**src/rtl/decode_queue.sv**
```systemverilog
// Fetch-side instruction queue with an RV32I(M) decoder feeding a single
// registered dispatch slot towards the ROB/RS/LSB.
module decode_queue #(
  parameter int unsigned DEPTH = 4,
  parameter int unsigned M_EXT = 0
) (
  input  logic        clk,
  input  logic        rst,
  input  logic        rdy,
  input  logic        jp_wrong,
  input  logic        ins_flag,
  input  logic [31:0] ins,
  input  logic        jp_flag,
  input  logic [31:0] jp_pc,
  output logic        stall_IF,
  input  logic        out_ready,
  output logic        out_valid,
  output logic [4:0]  rd,
  output logic [4:0]  rs1,
  output logic [4:0]  rs2,
  output logic [5:0]  insty,
  output logic [31:0] imm,
  output logic        to_LSB,
  output logic        to_RS,
  output logic        illegal,
  output logic        jp_flag_o,
  output logic [31:0] jp_pc_o
);
  localparam int unsigned PtrW = (DEPTH > 1) ? $clog2(DEPTH) : 1;
  localparam int unsigned CntW = $clog2(DEPTH + 1);

  localparam logic [6:0] OpLui = 7'd55, OpAuipc = 7'd23, OpJal = 7'd111, OpJalr = 7'd103;
  localparam logic [6:0] OpBranch = 7'd99, OpLoad = 7'd3, OpStore = 7'd35;
  localparam logic [6:0] OpImm = 7'd19, OpReg = 7'd51;

  localparam logic [5:0] InstLui = 6'd0, InstAuipc = 6'd1, InstJal = 6'd2, InstJalr = 6'd3;
  localparam logic [5:0] InstBeq = 6'd4, InstBlt = 6'd6, InstLb = 6'd10, InstLbu = 6'd13;
  localparam logic [5:0] InstSb = 6'd15, InstAddi = 6'd18, InstSlti = 6'd19, InstSltiu = 6'd20;
  localparam logic [5:0] InstXori = 6'd21, InstOri = 6'd22, InstAndi = 6'd23, InstSlli = 6'd24;
  localparam logic [5:0] InstSrli = 6'd25, InstSrai = 6'd26, InstAdd = 6'd27, InstSub = 6'd28;
  localparam logic [5:0] InstSll = 6'd29, InstSlt = 6'd30, InstSltu = 6'd31, InstXor = 6'd32;
  localparam logic [5:0] InstOr = 6'd33, InstAnd = 6'd34, InstSrl = 6'd35, InstSra = 6'd36;
  localparam logic [5:0] InstMul = 6'd37, InstNop = 6'd63;

  typedef struct packed {
    logic [31:0] ins;
    logic        jpf;
    logic [31:0] jpc;
  } entry_t;

  typedef struct packed {
    logic [4:0]  rd;
    logic [4:0]  rs1;
    logic [4:0]  rs2;
    logic [5:0]  insty;
    logic [31:0] imm;
    logic        to_lsb;
    logic        to_rs;
    logic        illegal;
    logic        jpf;
    logic [31:0] jpc;
  } dec_t;

  localparam dec_t RstOut = {5'd0, 5'd0, 5'd0, InstNop, 32'd0, 1'b0, 1'b0, 1'b0, 1'b0, 32'd0};

  entry_t          mem_q [DEPTH];
  logic [PtrW-1:0] head_q, head_d, tail_q, tail_d;
  logic [CntW-1:0] count_q, count_d;
  logic            out_valid_q, out_valid_d;
  dec_t            out_q, out_d, dec;
  logic            full, empty, push, pop, ill;
  entry_t          hd;
  logic [31:0]     hi;
  logic [2:0]      f3;

  assign full  = (count_q == CntW'(DEPTH));
  assign empty = (count_q == '0);
  assign push  = ins_flag & rdy & ~jp_wrong & ~full;
  // The entry enqueued this edge is never visible here, so there is no bypass.
  assign pop   = rdy & ~jp_wrong & ~empty & (~out_valid_q | out_ready);

  assign hd = mem_q[head_q];
  assign hi = hd.ins;
  assign f3 = hi[14:12];

  always_comb begin
    ill           = 1'b0;
    dec           = RstOut;
    dec.rd        = hi[11:7];
    dec.rs1       = hi[19:15];
    dec.jpf       = hd.jpf;
    dec.jpc       = hd.jpc;
    unique case (hi[6:0])
      OpLui, OpAuipc: begin
        dec.rs1   = '0;
        dec.imm   = {hi[31:12], 12'h000};
        dec.insty = (hi[6:0] == OpLui) ? InstLui : InstAuipc;
      end
      OpJal: begin
        dec.rs1   = '0;
        dec.imm   = {{11{hi[31]}}, hi[31], hi[19:12], hi[20], hi[30:21], 1'b0};
        dec.insty = InstJal;
      end
      OpJalr: begin
        dec.imm   = {{20{hi[31]}}, hi[31:20]};
        dec.to_rs = 1'b1;
        dec.insty = InstJalr;
      end
      OpBranch: begin
        dec.rd    = '0;
        dec.rs2   = hi[24:20];
        dec.imm   = {{19{hi[31]}}, hi[31], hi[7], hi[30:25], hi[11:8], 1'b0};
        dec.to_rs = 1'b1;
        if (f3[2])       dec.insty = InstBlt + {4'b0, f3[1:0]};
        else if (!f3[1]) dec.insty = InstBeq + {5'b0, f3[0]};
        else             ill = 1'b1;
      end
      OpLoad: begin
        dec.imm    = {{20{hi[31]}}, hi[31:20]};
        dec.to_lsb = 1'b1;
        if (f3 <= 3'd2)                  dec.insty = InstLb + {3'b0, f3};
        else if (f3 == 3'd4 || f3 == 3'd5) dec.insty = InstLbu + {5'b0, f3[0]};
        else                             ill = 1'b1;
      end
      OpStore: begin
        dec.rd     = '0;
        dec.rs2    = hi[24:20];
        dec.imm    = {{20{hi[31]}}, hi[31:25], hi[11:7]};
        dec.to_lsb = 1'b1;
        if (f3 <= 3'd2) dec.insty = InstSb + {3'b0, f3};
        else            ill = 1'b1;
      end
      OpImm: begin
        dec.to_rs = 1'b1;
        dec.imm   = {{20{hi[31]}}, hi[31:20]};
        unique case (f3)
          3'd0: dec.insty = InstAddi;
          3'd2: dec.insty = InstSlti;
          3'd3: dec.insty = InstSltiu;
          3'd4: dec.insty = InstXori;
          3'd6: dec.insty = InstOri;
          3'd7: dec.insty = InstAndi;
          default: begin
            dec.imm   = {27'd0, hi[24:20]};
            dec.insty = (f3 == 3'd1) ? InstSlli : (hi[30] ? InstSrai : InstSrli);
          end
        endcase
      end
      OpReg: begin
        dec.rs2   = hi[24:20];
        dec.to_rs = 1'b1;
        if (hi[31:25] == 7'b0000001) begin
          if (M_EXT != 0) dec.insty = InstMul + {3'b0, f3};
          else            ill = 1'b1;
        end else begin
          unique case (f3)
            3'd0: dec.insty = hi[30] ? InstSub : InstAdd;
            3'd1: dec.insty = InstSll;
            3'd2: dec.insty = InstSlt;
            3'd3: dec.insty = InstSltu;
            3'd4: dec.insty = InstXor;
            3'd5: dec.insty = hi[30] ? InstSra : InstSrl;
            3'd6: dec.insty = InstOr;
            default: dec.insty = InstAnd;
          endcase
        end
      end
      default: ill = 1'b1;
    endcase
    // Illegal instructions still dispatch, but as a routing-free NOP.
    if (ill) begin
      dec.illegal = 1'b1;
      dec.insty   = InstNop;
      dec.to_lsb  = 1'b0;
      dec.to_rs   = 1'b0;
      dec.rd      = '0;
    end
  end

  always_comb begin
    head_d      = head_q;
    tail_d      = tail_q;
    count_d     = count_q;
    out_valid_d = out_valid_q;
    out_d       = pop ? dec : out_q;
    if (jp_wrong) begin
      head_d      = '0;
      tail_d      = '0;
      count_d     = '0;
      out_valid_d = 1'b0;
    end else begin
      if (push) tail_d = tail_q + PtrW'(1);
      if (pop)  head_d = head_q + PtrW'(1);
      if (push && !pop)      count_d = count_q + CntW'(1);
      else if (pop && !push) count_d = count_q - CntW'(1);
      if (pop)                               out_valid_d = 1'b1;
      else if (out_valid_q && out_ready && rdy) out_valid_d = 1'b0;
    end
  end

  always_ff @(posedge clk or posedge rst) begin
    if (rst) begin
      head_q      <= '0;
      tail_q      <= '0;
      count_q     <= '0;
      out_valid_q <= 1'b0;
      out_q       <= RstOut;
    end else begin
      head_q      <= head_d;
      tail_q      <= tail_d;
      count_q     <= count_d;
      out_valid_q <= out_valid_d;
      out_q       <= out_d;
    end
  end

  always_ff @(posedge clk) begin
    if (push) mem_q[tail_q] <= '{ins: ins, jpf: jp_flag, jpc: jp_pc};
  end

  assign stall_IF  = full;
  assign out_valid = out_valid_q;
  assign rd        = out_q.rd;
  assign rs1       = out_q.rs1;
  assign rs2       = out_q.rs2;
  assign insty     = out_q.insty;
  assign imm       = out_q.imm;
  assign to_LSB    = out_q.to_lsb;
  assign to_RS     = out_q.to_rs;
  assign illegal   = out_q.illegal;
  assign jp_flag_o = out_q.jpf;
  assign jp_pc_o   = out_q.jpc;

endmodule

```
**config.mk**
```make
export PLATFORM = asap7
export DESIGN_NAME = decode_queue
export DESIGN_NICKNAME = d
export VERILOG_FILES = /design/src/rtl/decode_queue.sv
export SDC_FILE = /design/constraint.sdc
export NUM_CORES = 1
export LEC_CHECK = 0
export BUFFER_PORTS_ARGS = -buffer_cell BUFx4_ASAP7_75t_R
export CORE_MARGIN = 1
export CORE_UTILIZATION = 40
export CORNER = TC
export CTS_BUF_LIST = BUFx4_ASAP7_75t_R
export CTS_CLUSTER_DIAMETER = 5
export DETAILED_ROUTE_END_ITERATION = 16
export GPL_TIMING_DRIVEN = 0
export PLACE_DENSITY = 0.62
export SLEW_MARGIN = 25
export SYNTH_ARGS = -nofsm -noshare
export SYNTH_HDL_FRONTEND = slang
export SYNTH_SLANG_ARGS = --single-unit
```
**constraint.sdc**
```tcl
# times in ps, capacitances in fF
create_clock -name clk -period 390 [get_ports clk]
set_clock_uncertainty 15 [all_clocks]
set_input_delay 19.5 -clock clk [delete_from_list [all_inputs] [get_ports clk]]
set_output_delay 19.5 -clock clk [all_outputs]
set_load 2 [all_outputs]
```
Yosys cells after proc, flatten, opt, wreduce, memory -nomap -nowiden
Memories as Yosys holds them, arrays and structs flattened.
Cells that the tools add are included.
- reduce and logical (&&, ||, !) cells: 22
- magnitude comparators: 1
- bitwise operators: 11
- add/sub/neg operators: 9
- shift operators: 0
- div/mod/pow operators: 0
- mux-type cells: 43
- eq/ne operators: 18
- multiply operators: 0
- operators by type and width (kind ; number):
    $pmux W32 S6 ; 1
    $pmux W6 S8 ; 1
    $mux W6 ; 7
    $pmux W6 S7 ; 1
    $mux W32 ; 1
    $pmux W4 S6 ; 1
    $eq A7 B6 Y1 const B ; 3
    $eq A7 B7 Y1 const B ; 3
    $mux W5 ; 4
    $mux W3 ; 6
    $eq A3 B3 Y1 const B ; 5
    $eq A7 B5 Y1 const B ; 2
    $mux W1 ; 14
    $mux W2 ; 6
    $add A4 B3 Y5 const A ; 2
    $reduce_or A2 Y1 ; 4
    $eq A7 B1 Y1 const B ; 1
    $eq A7 B2 Y1 const B ; 1
    $and A1 B1 Y1 ; 6
    $eq A3 B2 Y1 const B ; 2
    $logic_not A3 Y1 ; 2
    $reduce_bool A3 Y1 ; 2
    $reduce_or A3 Y1 ; 2
    $reduce_or A6 Y1 ; 1
    17 further kinds ; 26
- RAM bits: 260
- register bits: 97
- memories: 1
- bits in read-only memories: 0
- latch bits: 0
- memories (name ; words ; bits a word ; read ports ; clocked after Yosys merged registers in ; wr ports ; RTL line ; source):
    mem_q ; 4 ; 65 ; 1 ; 0 ; 1 ; 66 ; entry_t mem_q [DEPTH];

Longest topological paths before layout
Gate-level depths: netlist of the first run.
- depth in word-level cells: 8
- depth in mapped cells: 11
- depth with buffers taken out: 10

Worst setup path after synthesis of the first run
Ideal clock, no wire load.
- kind: reg2reg
- start: reg head_q[0]
- end: reg out_q, in the netlist to_LSB
- data required time: 346.8 ps
- stages on the path, launching flop included: 9
- setup slack: -14.3 ps
- data arrival time: 361.2 ps
- cells stage by stage: DFFASRHQNx1 > BUFx3 > BUFx2 > OA211x2 > OA221x2 > AND5x1 > AO22x1 > OR4x2 > OAI22x1
- longest elaborated chain between the ends: 7
- elaborated cells on any way between the ends: 26
- classes of those cells: order compare: 1; eq/ne: 12; mux: 9; reduce/logical: 3; memory: 1
- ends and longest elaborated chain (element ; RTL line ; source):
    start, declared ; 67 ; logic [PtrW-1:0] head_q, head_d, tail_q, tail_d;
    start signal, assigned ; 203 ; head_q <= '0;
    start signal, assigned ; 209 ; head_q <= head_d;
    $mem_v2 Z4 W65 (*) ; n/a ;
    $eq A3 B3 Y1 ; 122 ; else if (f3 == 3'd4 || f3 == 3'd5) dec.insty = InstLbu + {5'b0, f3[0]};
    $logic_or A1 B1 Y1 ; 122 ;
    $mux W1 ; 122 ;
    $mux W1 ; 121 ; if (f3 <= 3'd2) dec.insty = InstLb + {3'b0, f3};
    $pmux W1 S5 ; 93 ; unique case (hi[6:0])
    $mux W3 (*) ; 171 ; if (ill) begin
    end signal, assigned ; 207 ; out_q <= RstOut;
    end signal, assigned ; 213 ; out_q <= out_d;
    end, declared ; 70 ; dec_t out_q, out_d, dec;
Mark *: on every way between the ends. The rest lies on a longest branch, timed or not.
A chain may end at the register's enable or synchronous reset.

Final worst setup path of the first run
- start: reg head_q[0]
- end: reg out_q, in the netlist imm[26]
- longest elaborated chain between the ends: 5
- elaborated cells on any way between the ends: 20
- classes of those cells: eq/ne: 13; mux: 2; reduce/logical: 4; memory: 1
- ends and longest elaborated chain (element ; RTL line ; source):
    $mem_v2 Z4 W65 (*) ; n/a ;
    $eq A3 B3 Y1, or another cell as far along ; 136 ; unique case (f3)
    $reduce_or A6 Y1 (no source line) ; n/a ;
    $mux W32 ; 136 ;
    $pmux W32 S6 (*) ; 93 ;
Marks and branches as above.

==> out/qor.yml, run 1 <==
htreeDepth: 3
setup_viol: 45
violations: "negative setup slack"
netlist_instances: 1814
crit_required_ps: 456
p_leak_uw: 0.276
critPathSlowestCell: "DFFASRHQNx1"
grt_max_degree: 39
cts_num_sinks: 357
ys.flop_type: "DFFHQNx1"
worst_slack_ps: -23.8
first_pass_iters: 6
dieArea_sq_um: 712
cellPowerDensity_nw_per_um2: 12400
post-route-min-period_ps: 414
synth_cell_type_count: 44
synth-seq-area-share_pct: 46.2
final_cell_mix: "BUFx2 (418), AO21x1 (276), NOR2x1 (272)"
cp_max_fo: 8
outcome: "finished with violations"
wl_per_cell_um: 2.36
startpoint_type: "register"
clk_path_buf_depth: 3
rsz0062_at_grt: "true"
totalWireLength_um: 6510
diodes: 0
endpoint_kind: "register"
crit_path_max_incr_delay_ps: 59
grt_use_total_pct: 10.9
area_growth_pct: 28.8
nets: 2596
cts.root.buffer_cell: "BUFx4"
die_h_um: 26.7
overflow: 0
core_area_sq_um: 605
drt-vias-per-instance: 7.07
synth_top_area_cell: "DFFHQNx1"
ant_nets: 0
route.m3.wl_um: 3160
grt_pass1_vias: 17749
clk_latency_ps: 103
num_vias: 19477
gp_congestion: 0.576
placed_cell_area_sq_um: 271
hp-class: "in -> reg"
die_width_um: 26.7
finalCritPeriodShare_pct: 106
dp.cells: 2256
fmax_mhz: 2420
yosysWarnings: 1
hpwl_um: 4500
relSlewSlack_pct: 35.7
instances_no_fill: 2756
clk_pin_slew_ps: 18
yosys_register_bits: 357
synth.area.top_cells: "DFFHQNx1 (31%), DFFASRHQNx1 (15%), AO21x1 (9.9%)"
finalHoldViolations: 0
port_buffers: 161
avgSynthCellArea_sq_um: 0.134
cts_buffers: 69
ioPinCount: 162
drc_errors: 0
tightest_slew_ps: 206
grt_pass1_wl_um: 9730
crit_arrival_ps: 480
wl_m4_um: 608
num_rows: 91
async_flop_share_pct: 27.2
layout_commonest_cell: "BUFx2"
crit_path_cell_trace: "BUFx6f > BUFx3 > NAND2x1 > OA211x2 > OR4x1 > OR5x1 > BUFx6f > AND4x2 > AOI21x1 > BUFx3 > AO221x1"
crit_type: "reg -> reg"
synth_top_area_share_pct: 31.1
drive_gt1_share_pct: 41.8
ir_worst_vdd_v: 0.00288
initial_core_util_pct: 40.3
design_area_sq_um: 314
max_cap_violations: 0
drt_iter0_drc: 318
cts_tree: "built"
syn-cell-area_sq_um: 244
finalMaxSlewViolations: 0
m2_length_um: 2590
## cell usage after synthesis (15+ instances only)
library cell,number
BUFx2,115
AND2x2,43
OR2x2,17
DFFHQNx1,260
NOR2x1,275
AO211x2,21
INVx1,213
AO21x1,277
OAI22x1,15
NAND2x1,121
OA211x2,111
OR3x1,43
DFFASRHQNx1,97
AO221x1,18
OA21x2,52
## path summary, 6_finish.rpt
check | startpoint | end | slack, ps | cells after the start
max | head_q[0] | imm[26] | -24 | 11
min | ins[20] | mem_q[0][53] | 7 | 6
max reg2reg | head_q[0] | imm[26] | -24 | 11
min reg2reg | to_LSB | to_LSB | 41 | 1
max in group asynchronous | rst | insty[0] | 240 | 9
min in group asynchronous | rst | jp_pc_o[0] | 17 | 8
## kinds of logic after synthesis
group,synth area share [%]
xor+xnor,0.395
other cells,0.0180
simple gates,19.9
compound gates,25.4
fa+ha+maj,0.0838
flops,46.2
buf+inv,7.92
## metal layers
layer  vias up  global-route usage, %  share of wire (%)
M1        7405                      -                  -
M2       10725                   26.4                 40
M3        1149                   22.2                 48
M4         198                   2.27                9.3
M5           0                   2.38                2.4
M6           0                      0                  0
M7           -                      0                  0
## final cells by class
| type | instances | area (sq um) |
|---|---|---|
| fillers | 3229 | 291 |
| clock buffers | 100 | 10.2 |
| well taps | 182 | 5.31 |
| multi-input cells | 1112 | 112 |
| repair buffers | 544 | 46.1 |
| inverters | 215 | 9.54 |
| tie cells | 97 | 4.24 |
| flip-flops and latches | 357 | 113 |
| plain buffers | 128 | 11.9 |
| clock inverters | 21 | 1.33 |
## flip-flops by register name, indices dropped and copies added, names as in the netlist, 2 cells and up
name,count
mem_q,260
imm,32
jp_pc_o,32
insty,6
rd,5
rs1,5
rs2,5
count_q,3
head_q,2
tail_q,2
## repair_timing
item                                    in CTS  in global routing
resized for setup                           54                 43
pin swaps                                   26                 26
setup buffers                               18                 13
hold endpoints to repair                   351                 49
gates cloned                                 2                  2
endpoints found under the setup margin     128                247
hold buffers                               329                 16
## where the power goes
| part | total (uW) | internal, uW | switching (uW) |
|---|---|---|---|
| sequential | 1660 | 1490 | 176 |
| clock | 892 | 468 | 424 |
| combinational | 1340 | 735 | 601 |
## through the flow
stage / worst slack, ps / power, uW / hold slack, ps / util (%) / TNS (ps)
6_report: -23.8 / 3890 / 7.20 / 51.8 / -754
5_1_grt: -28.5 / 4020 / 0.213 / 51.8 / -987
4_1_cts: -21.9 / 3870 / 0.0867 / 51.3 / -643
3_5_place_dp: -55.8 / 2920 / 30.7 / 44.8 / -3629
3_3_place_gp: -55.8 / 2910 / 30.0 / 44.6 / -3566
2_1_floorplan: -13.3 / 2590 / 1.41 / - / -160
## worst max-delay path: cells and delay by family, from the launching register on
kind,cells,cell delay [ps]
flip-flops,1,59
buffers and inverters,4,98
AND/OR/NAND/NOR,4,127
AO/OA/AOI/OAI,3,81
No activity file was read; power rests on OpenSTA's default activity.
==> run 2, diff against run 1 <==
- CELL_PAD_IN_SITES_DETAIL_PLACEMENT: not set -> 1
- CELL_PAD_IN_SITES_GLOBAL_PLACEMENT: not set -> 1
- PLACE_DENSITY: 0.62 -> 0.74
==> out/qor.yml, run 2 (synthesized netlist as in run 1, its figures left out) <==
grt_pass1_vias: 18742  # +5.6%
crit_path_frequent_cell: "BUFx6f"
worst_slack_ps: -30.7  # -6.97 ps
relSlewSlack_pct: 61.4  # +26 points
holdCritStartpoint: "ins[31]"
diodes: 0  # unchanged
clk_pin_slew_ps: 19  # about the same
endpoint_kind: "register"
overflow: 0  # unchanged
max_cap_violations: 0  # unchanged
cts.root.buffer_cell: "BUFx4"
fmax_mhz: 2380  # -1.7%
setup_viol: 46  # +2.2%
drc_errors: 0  # unchanged
crit_required_ps: 456  # about the same
cts_num_sinks: 357  # unchanged
crit_type: "reg -> reg"
num_rows: 91  # unchanged
finalHoldViolations: 0  # unchanged
first_pass_iters: 4  # -2
layout_commonest_cell: "BUFx2"
crit_path_max_incr_delay_ps: 61  # +2 ps
p_total_uw: 3920  # +0.76%
hold_slack_ps: 7.70  # +0.499 ps
outcome: "finished with violations"
die_width_um: 26.7  # unchanged
grt_pass1_wl_um: 10400  # +6.5%
clk_latency_ps: 104  # about the same
post-route-min-period_ps: 421  # +6.97 ps
r2r_cells: 10  # -1
hpwl_um: 4770  # +6.1%
regToRegSetupSlack_ps: -31  # -7 ps
core_area_sq_um: 605  # unchanged
crit_arrival_ps: 487  # +7 ps
final_cell_mix: "BUFx2 (412), AO21x1 (276), NOR2x1 (271)"
wl_per_cell_um: 2.55  # +8.0%
crit_path_cell_trace: "BUFx6f > OR3x1 > OA211x2 > OR2x6 > OR5x1 > BUFx6f > AND4x2 > AOI21x1 > BUFx3 > AO221x1"
finalMaxSlewViolations: 0  # unchanged
largest_register: "mem_q"
min_to: "mem_q[0][64]"
min_path_cells: 6  # unchanged
nets: 2587  # -0.35%
cp_max_fo: 8  # unchanged
num_vias: 19901  # +2.2%
area_growth_pct: 28.8  # about the same
cts_buffers: 68  # -1.4%
totalWireLength_um: 7010  # +7.6%
route.m3.wl_um: 3480  # +10%
crit_start: "head_q[0]"
ant_nets: 0  # unchanged
ir_worst_vdd_v: 0.00284  # -1.3%
drt_iter0_drc: 326  # +2.5%
fill_cells: 4196  # +30%
largest_reg_flops: 260  # unchanged
violations: "negative setup slack"
m2_length_um: 2710  # +4.8%
htreeDepth: 3  # unchanged
hp-class: "in -> reg"
cts_tree: "built"
cellPowerDensity_nw_per_um2: 12500  # +0.75%
dieArea_sq_um: 712  # unchanged
startpoint_type: "register"
die_h_um: 26.7  # unchanged
gp_congestion: 0.575  # -0.31%
reg2reg_to: "imm[28]"
initial_core_util_pct: 40.3  # unchanged
ioPinCount: 162  # unchanged
clk_path_buf_depth: 3  # unchanged
p_leak_uw: 0.277  # +0.34%
port_buffers: 161  # unchanged
critPathSlowestCell: "DFFASRHQNx1"
rsz0062_at_grt: "true"
drt-vias-per-instance: 7.25  # +2.5%
drive_gt1_share_pct: 41.6  # -0.23 points
grt_max_degree: 37  # -5.1%
wl_m4_um: 623  # +2.5%
grt_use_total_pct: 11.6  # +0.72 points
reg2reg_from: "head_q[0]"
tightest_slew_ps: 124  # -82.4 ps
finalCritPeriodShare_pct: 108  # +1.8 points
-- run 2: how the worst max path moves through the flow --
stage	end	slack, ps	cells past startpoint
3_5_place_dp	imm[5]	-60	9
2_1_floorplan	imm[5]	-13	10
5_1_grt	imm[29]	-35	11
4_1_cts	imm[28]	-24	11
6_report	imm[28]	-31	10
3_3_place_gp	imm[5]	-59	9
-- run 2: through the flow --
step	std cells	utilization [%]	cell area (sq um)	TNS (ps)	setup slack, ps
after CTS	2719	51.2	310	-626	-23.8
after floorplan	1910	-	248	-160	-13.3
final	2746	51.8	314	-982	-30.7
after detailed placement	2256	44.8	271	-4116	-60.1
after global routing	2746	51.8	314	-1164	-35.3
after global placement	2253	44.6	270	-3914	-59.3
-- run 2: what timing repair did --
| item | CTS | global route |
|---|---|---|
| gates cloned | 1 | 5 |
| gates resized for setup | 58 | 53 |
| hold buffers | 335 | 5 |
| setup endpoints to repair | 212 | 226 |
| endpoints found under the hold margin | 329 | 10 |
| pin swaps | 11 | 40 |
| setup buffers | 8 | 18 |
-- run 2: metal layers --
layer / track usage [%] / part of all wire, %
M2: 27.1 / 39
M3: 24.3 / 50
M4: 2.56 / 8.9
M5: 2.65 / 2.6
M6: 0 / 0.029
M7: 0 / 0
-- run 2: area by class of cell --
type | count | area [sq um] | area share (%)
sequential | 357 | 113 | 35.9
multi-input combinational | 1112 | 113 | 35.9
tie | 97 | 4.24 | 1.35
timing repair buffer | 536 | 45.7 | 14.6
buffer | 128 | 12.2 | 3.88
inverter | 215 | 9.54 | 3.04
clock buffer | 105 | 10.7 | 3.42
tap | 182 | 5.31 | 1.69
clock inverter | 14 | 0.889 | 0.284
-- run 2: power by group --
part	leakage [uW]	internal, uW	switching [uW]	total (uW)
Sequential	0.0740	1490	180	1670
Combinational	0.190	736	614	1350
Clock	0.0134	485	419	904
Total	0.277	2710	1210	3920
-- run 2: critical path, delay by kind of cell, from the launching register on --
family	cells	cell delay (ps)
AO/OA/AOI/OAI	3	88
flip-flops	1	61
buffers and inverters	3	77
AND/OR/NAND/NOR	4	143
==> run 3, diff against run 2 <==
- BUFFER_PORTS_ARGS: -buffer_cell BUFx4_ASAP7_75t_R -> not set
- CELL_PAD_IN_SITES_DETAIL_PLACEMENT: 1 -> 0
- DONT_BUFFER_PORTS: not set -> 1
- PLACE_DENSITY: 0.74 -> 0.71
==> out/qor.yml, run 3 (synthesized netlist as in run 1, its figures left out) <==
outcome: "finished with violations"
violations: "negative setup slack"
finalHoldViolations: 0  # unchanged
r2r_cells: 10  # unchanged
drt_iter0_drc: 329  # +0.92%
critPathSlowestCell: "DFFASRHQNx1"
crit_path_cell_trace: "BUFx6f > OR3x1 > OA211x2 > OR2x6 > OR5x1 > BUFx6f > AND4x2 > AOI21x1 > BUFx3 > AO221x1"
final_cell_mix: "BUFx2 (496), AO21x1 (276), NOR2x1 (273)"
cts.root.buffer_cell: "BUFx4"
crit_cells: 10  # unchanged
rsz0062_at_grt: "true"
clk_path_buf_depth: 3  # unchanged
layout_commonest_cell: "BUFx2"
gp_congestion: 0.575  # +0.10%
postLayoutCoreUtil_pct: 49.7  # -2.1 points
hp-class: "in -> reg"
path_delay_family: "simple AND/OR/NAND/NOR gates"
largest_register: "mem_q"
grt_max_degree: 39  # +5.4%
drive_gt1_share_pct: 39.6  # -2.0 points
design_area_sq_um: 301  # -4.0%
num_vias: 18913  # -5.0%
max_cap_violations: 0  # unchanged
p_clk_share_pct: 24.6  # +1.5 points
ir_worst_vdd_v: 0.00291  # +2.4%
initial_core_util_pct: 40.3  # unchanged
drc_errors: 0  # unchanged
grt_use_total_pct: 10.7  # -0.97 points
finalCritPeriodShare_pct: 106  # -1.7 points
worst-path-buf-inv: 3  # unchanged
crit_type: "reg -> reg"
totalWireLength_um: 6350  # -9.4%
crit_path_frequent_cell: "BUFx6f"
grt_pass1_vias: 17376  # -7.3%
min_path_cells: 7  # +1
cellPowerDensity_nw_per_um2: 12400  # -0.95%
nets: 2496  # -3.5%
swShare_pct: 31.3  # +0.39 points
crit_required_ps: 456  # about the same
dpl_worst_slack_ps: -53.4  # +6.70 ps
cts_num_sinks: 357  # unchanged
drt-vias-per-instance: 7.11  # -1.9%
grt_pass1_wl_um: 9500  # -8.3%
pwr-share-comb_pct: 30.7  # -3.7 points
ioPinCount: 162  # unchanged
wl_per_cell_um: 2.39  # -6.5%
cp_max_fo: 6  # -2
die_width_um: 26.7  # unchanged
p_int_uw: 2560  # -5.5%
hold_slack_ps: 10.3  # +2.65 ps
core_area_sq_um: 605  # unchanged
area_growth_pct: 23.6
power_frac_seq_pct: 44.7  # +2.2 points
worst_slack_ps: -24.1  # +6.66 ps
cts_buffers: 69  # +1.5%
num_rows: 91  # unchanged
startpoint_type: "register"
finalMaxSlewViolations: 0  # unchanged
first_pass_iters: 4  # unchanged
endpoint_kind: "register"
port_buffers: 0  # -100%
clk_latency_ps: 103  # about the same
ant_nets: 0  # unchanged
diodes: 0  # unchanged
post-route-min-period_ps: 414  # -6.66 ps
relSlewSlack_pct: 55.6  # -5.8 points
p_leak_uw: 0.253  # -8.8%
p_sw_uw: 1170  # -3.7%
dieArea_sq_um: 712  # unchanged
largest_reg_flops: 260  # unchanged
hpwl_um: 4510  # -5.4%
clk_pin_slew_ps: 19  # about the same
placed_cell_area_sq_um: 254  # -6.1%
crit_path_max_incr_delay_ps: 68  # +7 ps
cts_tree: "built"
p_total_uw: 3730  # -4.9%
fmax_mhz: 2410  # +1.6%
setup_viol: 45  # -2.2%
htreeDepth: 3  # unchanged
tightest_slew_ps: 142  # +18.4 ps
die_h_um: 26.7  # unchanged
overflow: 0  # unchanged
crit_arrival_ps: 480  # -7 ps
run 3: final timing paths:
check	start	endpoint	slack, ps
min reg2reg	imm[14]	imm[14]	42
max reg2reg	head_q[0]	imm[21]	-24
max in group asynchronous	rst	insty[0]	189
min	jp_pc[23]	mem_q[2][23]	10
min in group asynchronous	rst	jp_pc_o[16]	14
max	head_q[0]	imm[21]	-24
run 3: area by class of cell:
class                   count  area, sq um
fillers                  3181          304
plain buffers             128         11.2
flip-flops and latches    357          113
tie cells                  97         4.24
clock inverters            17         1.11
well taps                 182         5.31
inverters                 215         9.52
repair buffers            444         33.4
multi-input cells        1112          113
clock buffers             107         10.9
run 3: power by group through the flow:
stage / sequential [uW] / clock (uW) / combinational [uW]
finish: 1670 / 916 / 1140
global route: 1680 / 966 / 1200
CTS: 1670 / 923 / 1130
detailed placement: 1700 / 0 / 1020
global placement: 1700 / 0 / 1010
floorplan: 1680 / 0 / 908
run 3: metrics by stage:
stage          TNS, ps  std cells
2_1_floorplan     -160       1910
3_5_place_dp     -3775       2094
3_3_place_gp     -3631       2092
5_1_grt          -1070       2659
6_report          -695       2659
4_1_cts           -678       2654
run 3: tightest hold or removal path, stage by stage:
cell    delay (ps)
BUFx2           15
BUFx2           17
BUFx2           17
BUFx2           17
BUFx2           17
BUFx2           20
AO21x1          21
run 3: timing repair:
action                                  CTS  global route
pin swaps                                34            21
hold buffers                            418             0
gates cloned                              3             0
setup buffers                            16             5
endpoints found under the setup margin  267           198
gates resized for setup                  47            28
hold endpoints to repair                378             0
run 3: per-layer routing:
layer  global-route usage [%]  wire, um  share of wire [%]
M2                       26.3      2590                 41
M3                       20.7      2940                 46
M4                       3.03       658                 10
M5                       2.23       150                2.4
M6                          0         0                  0
M7                          0         0                  0
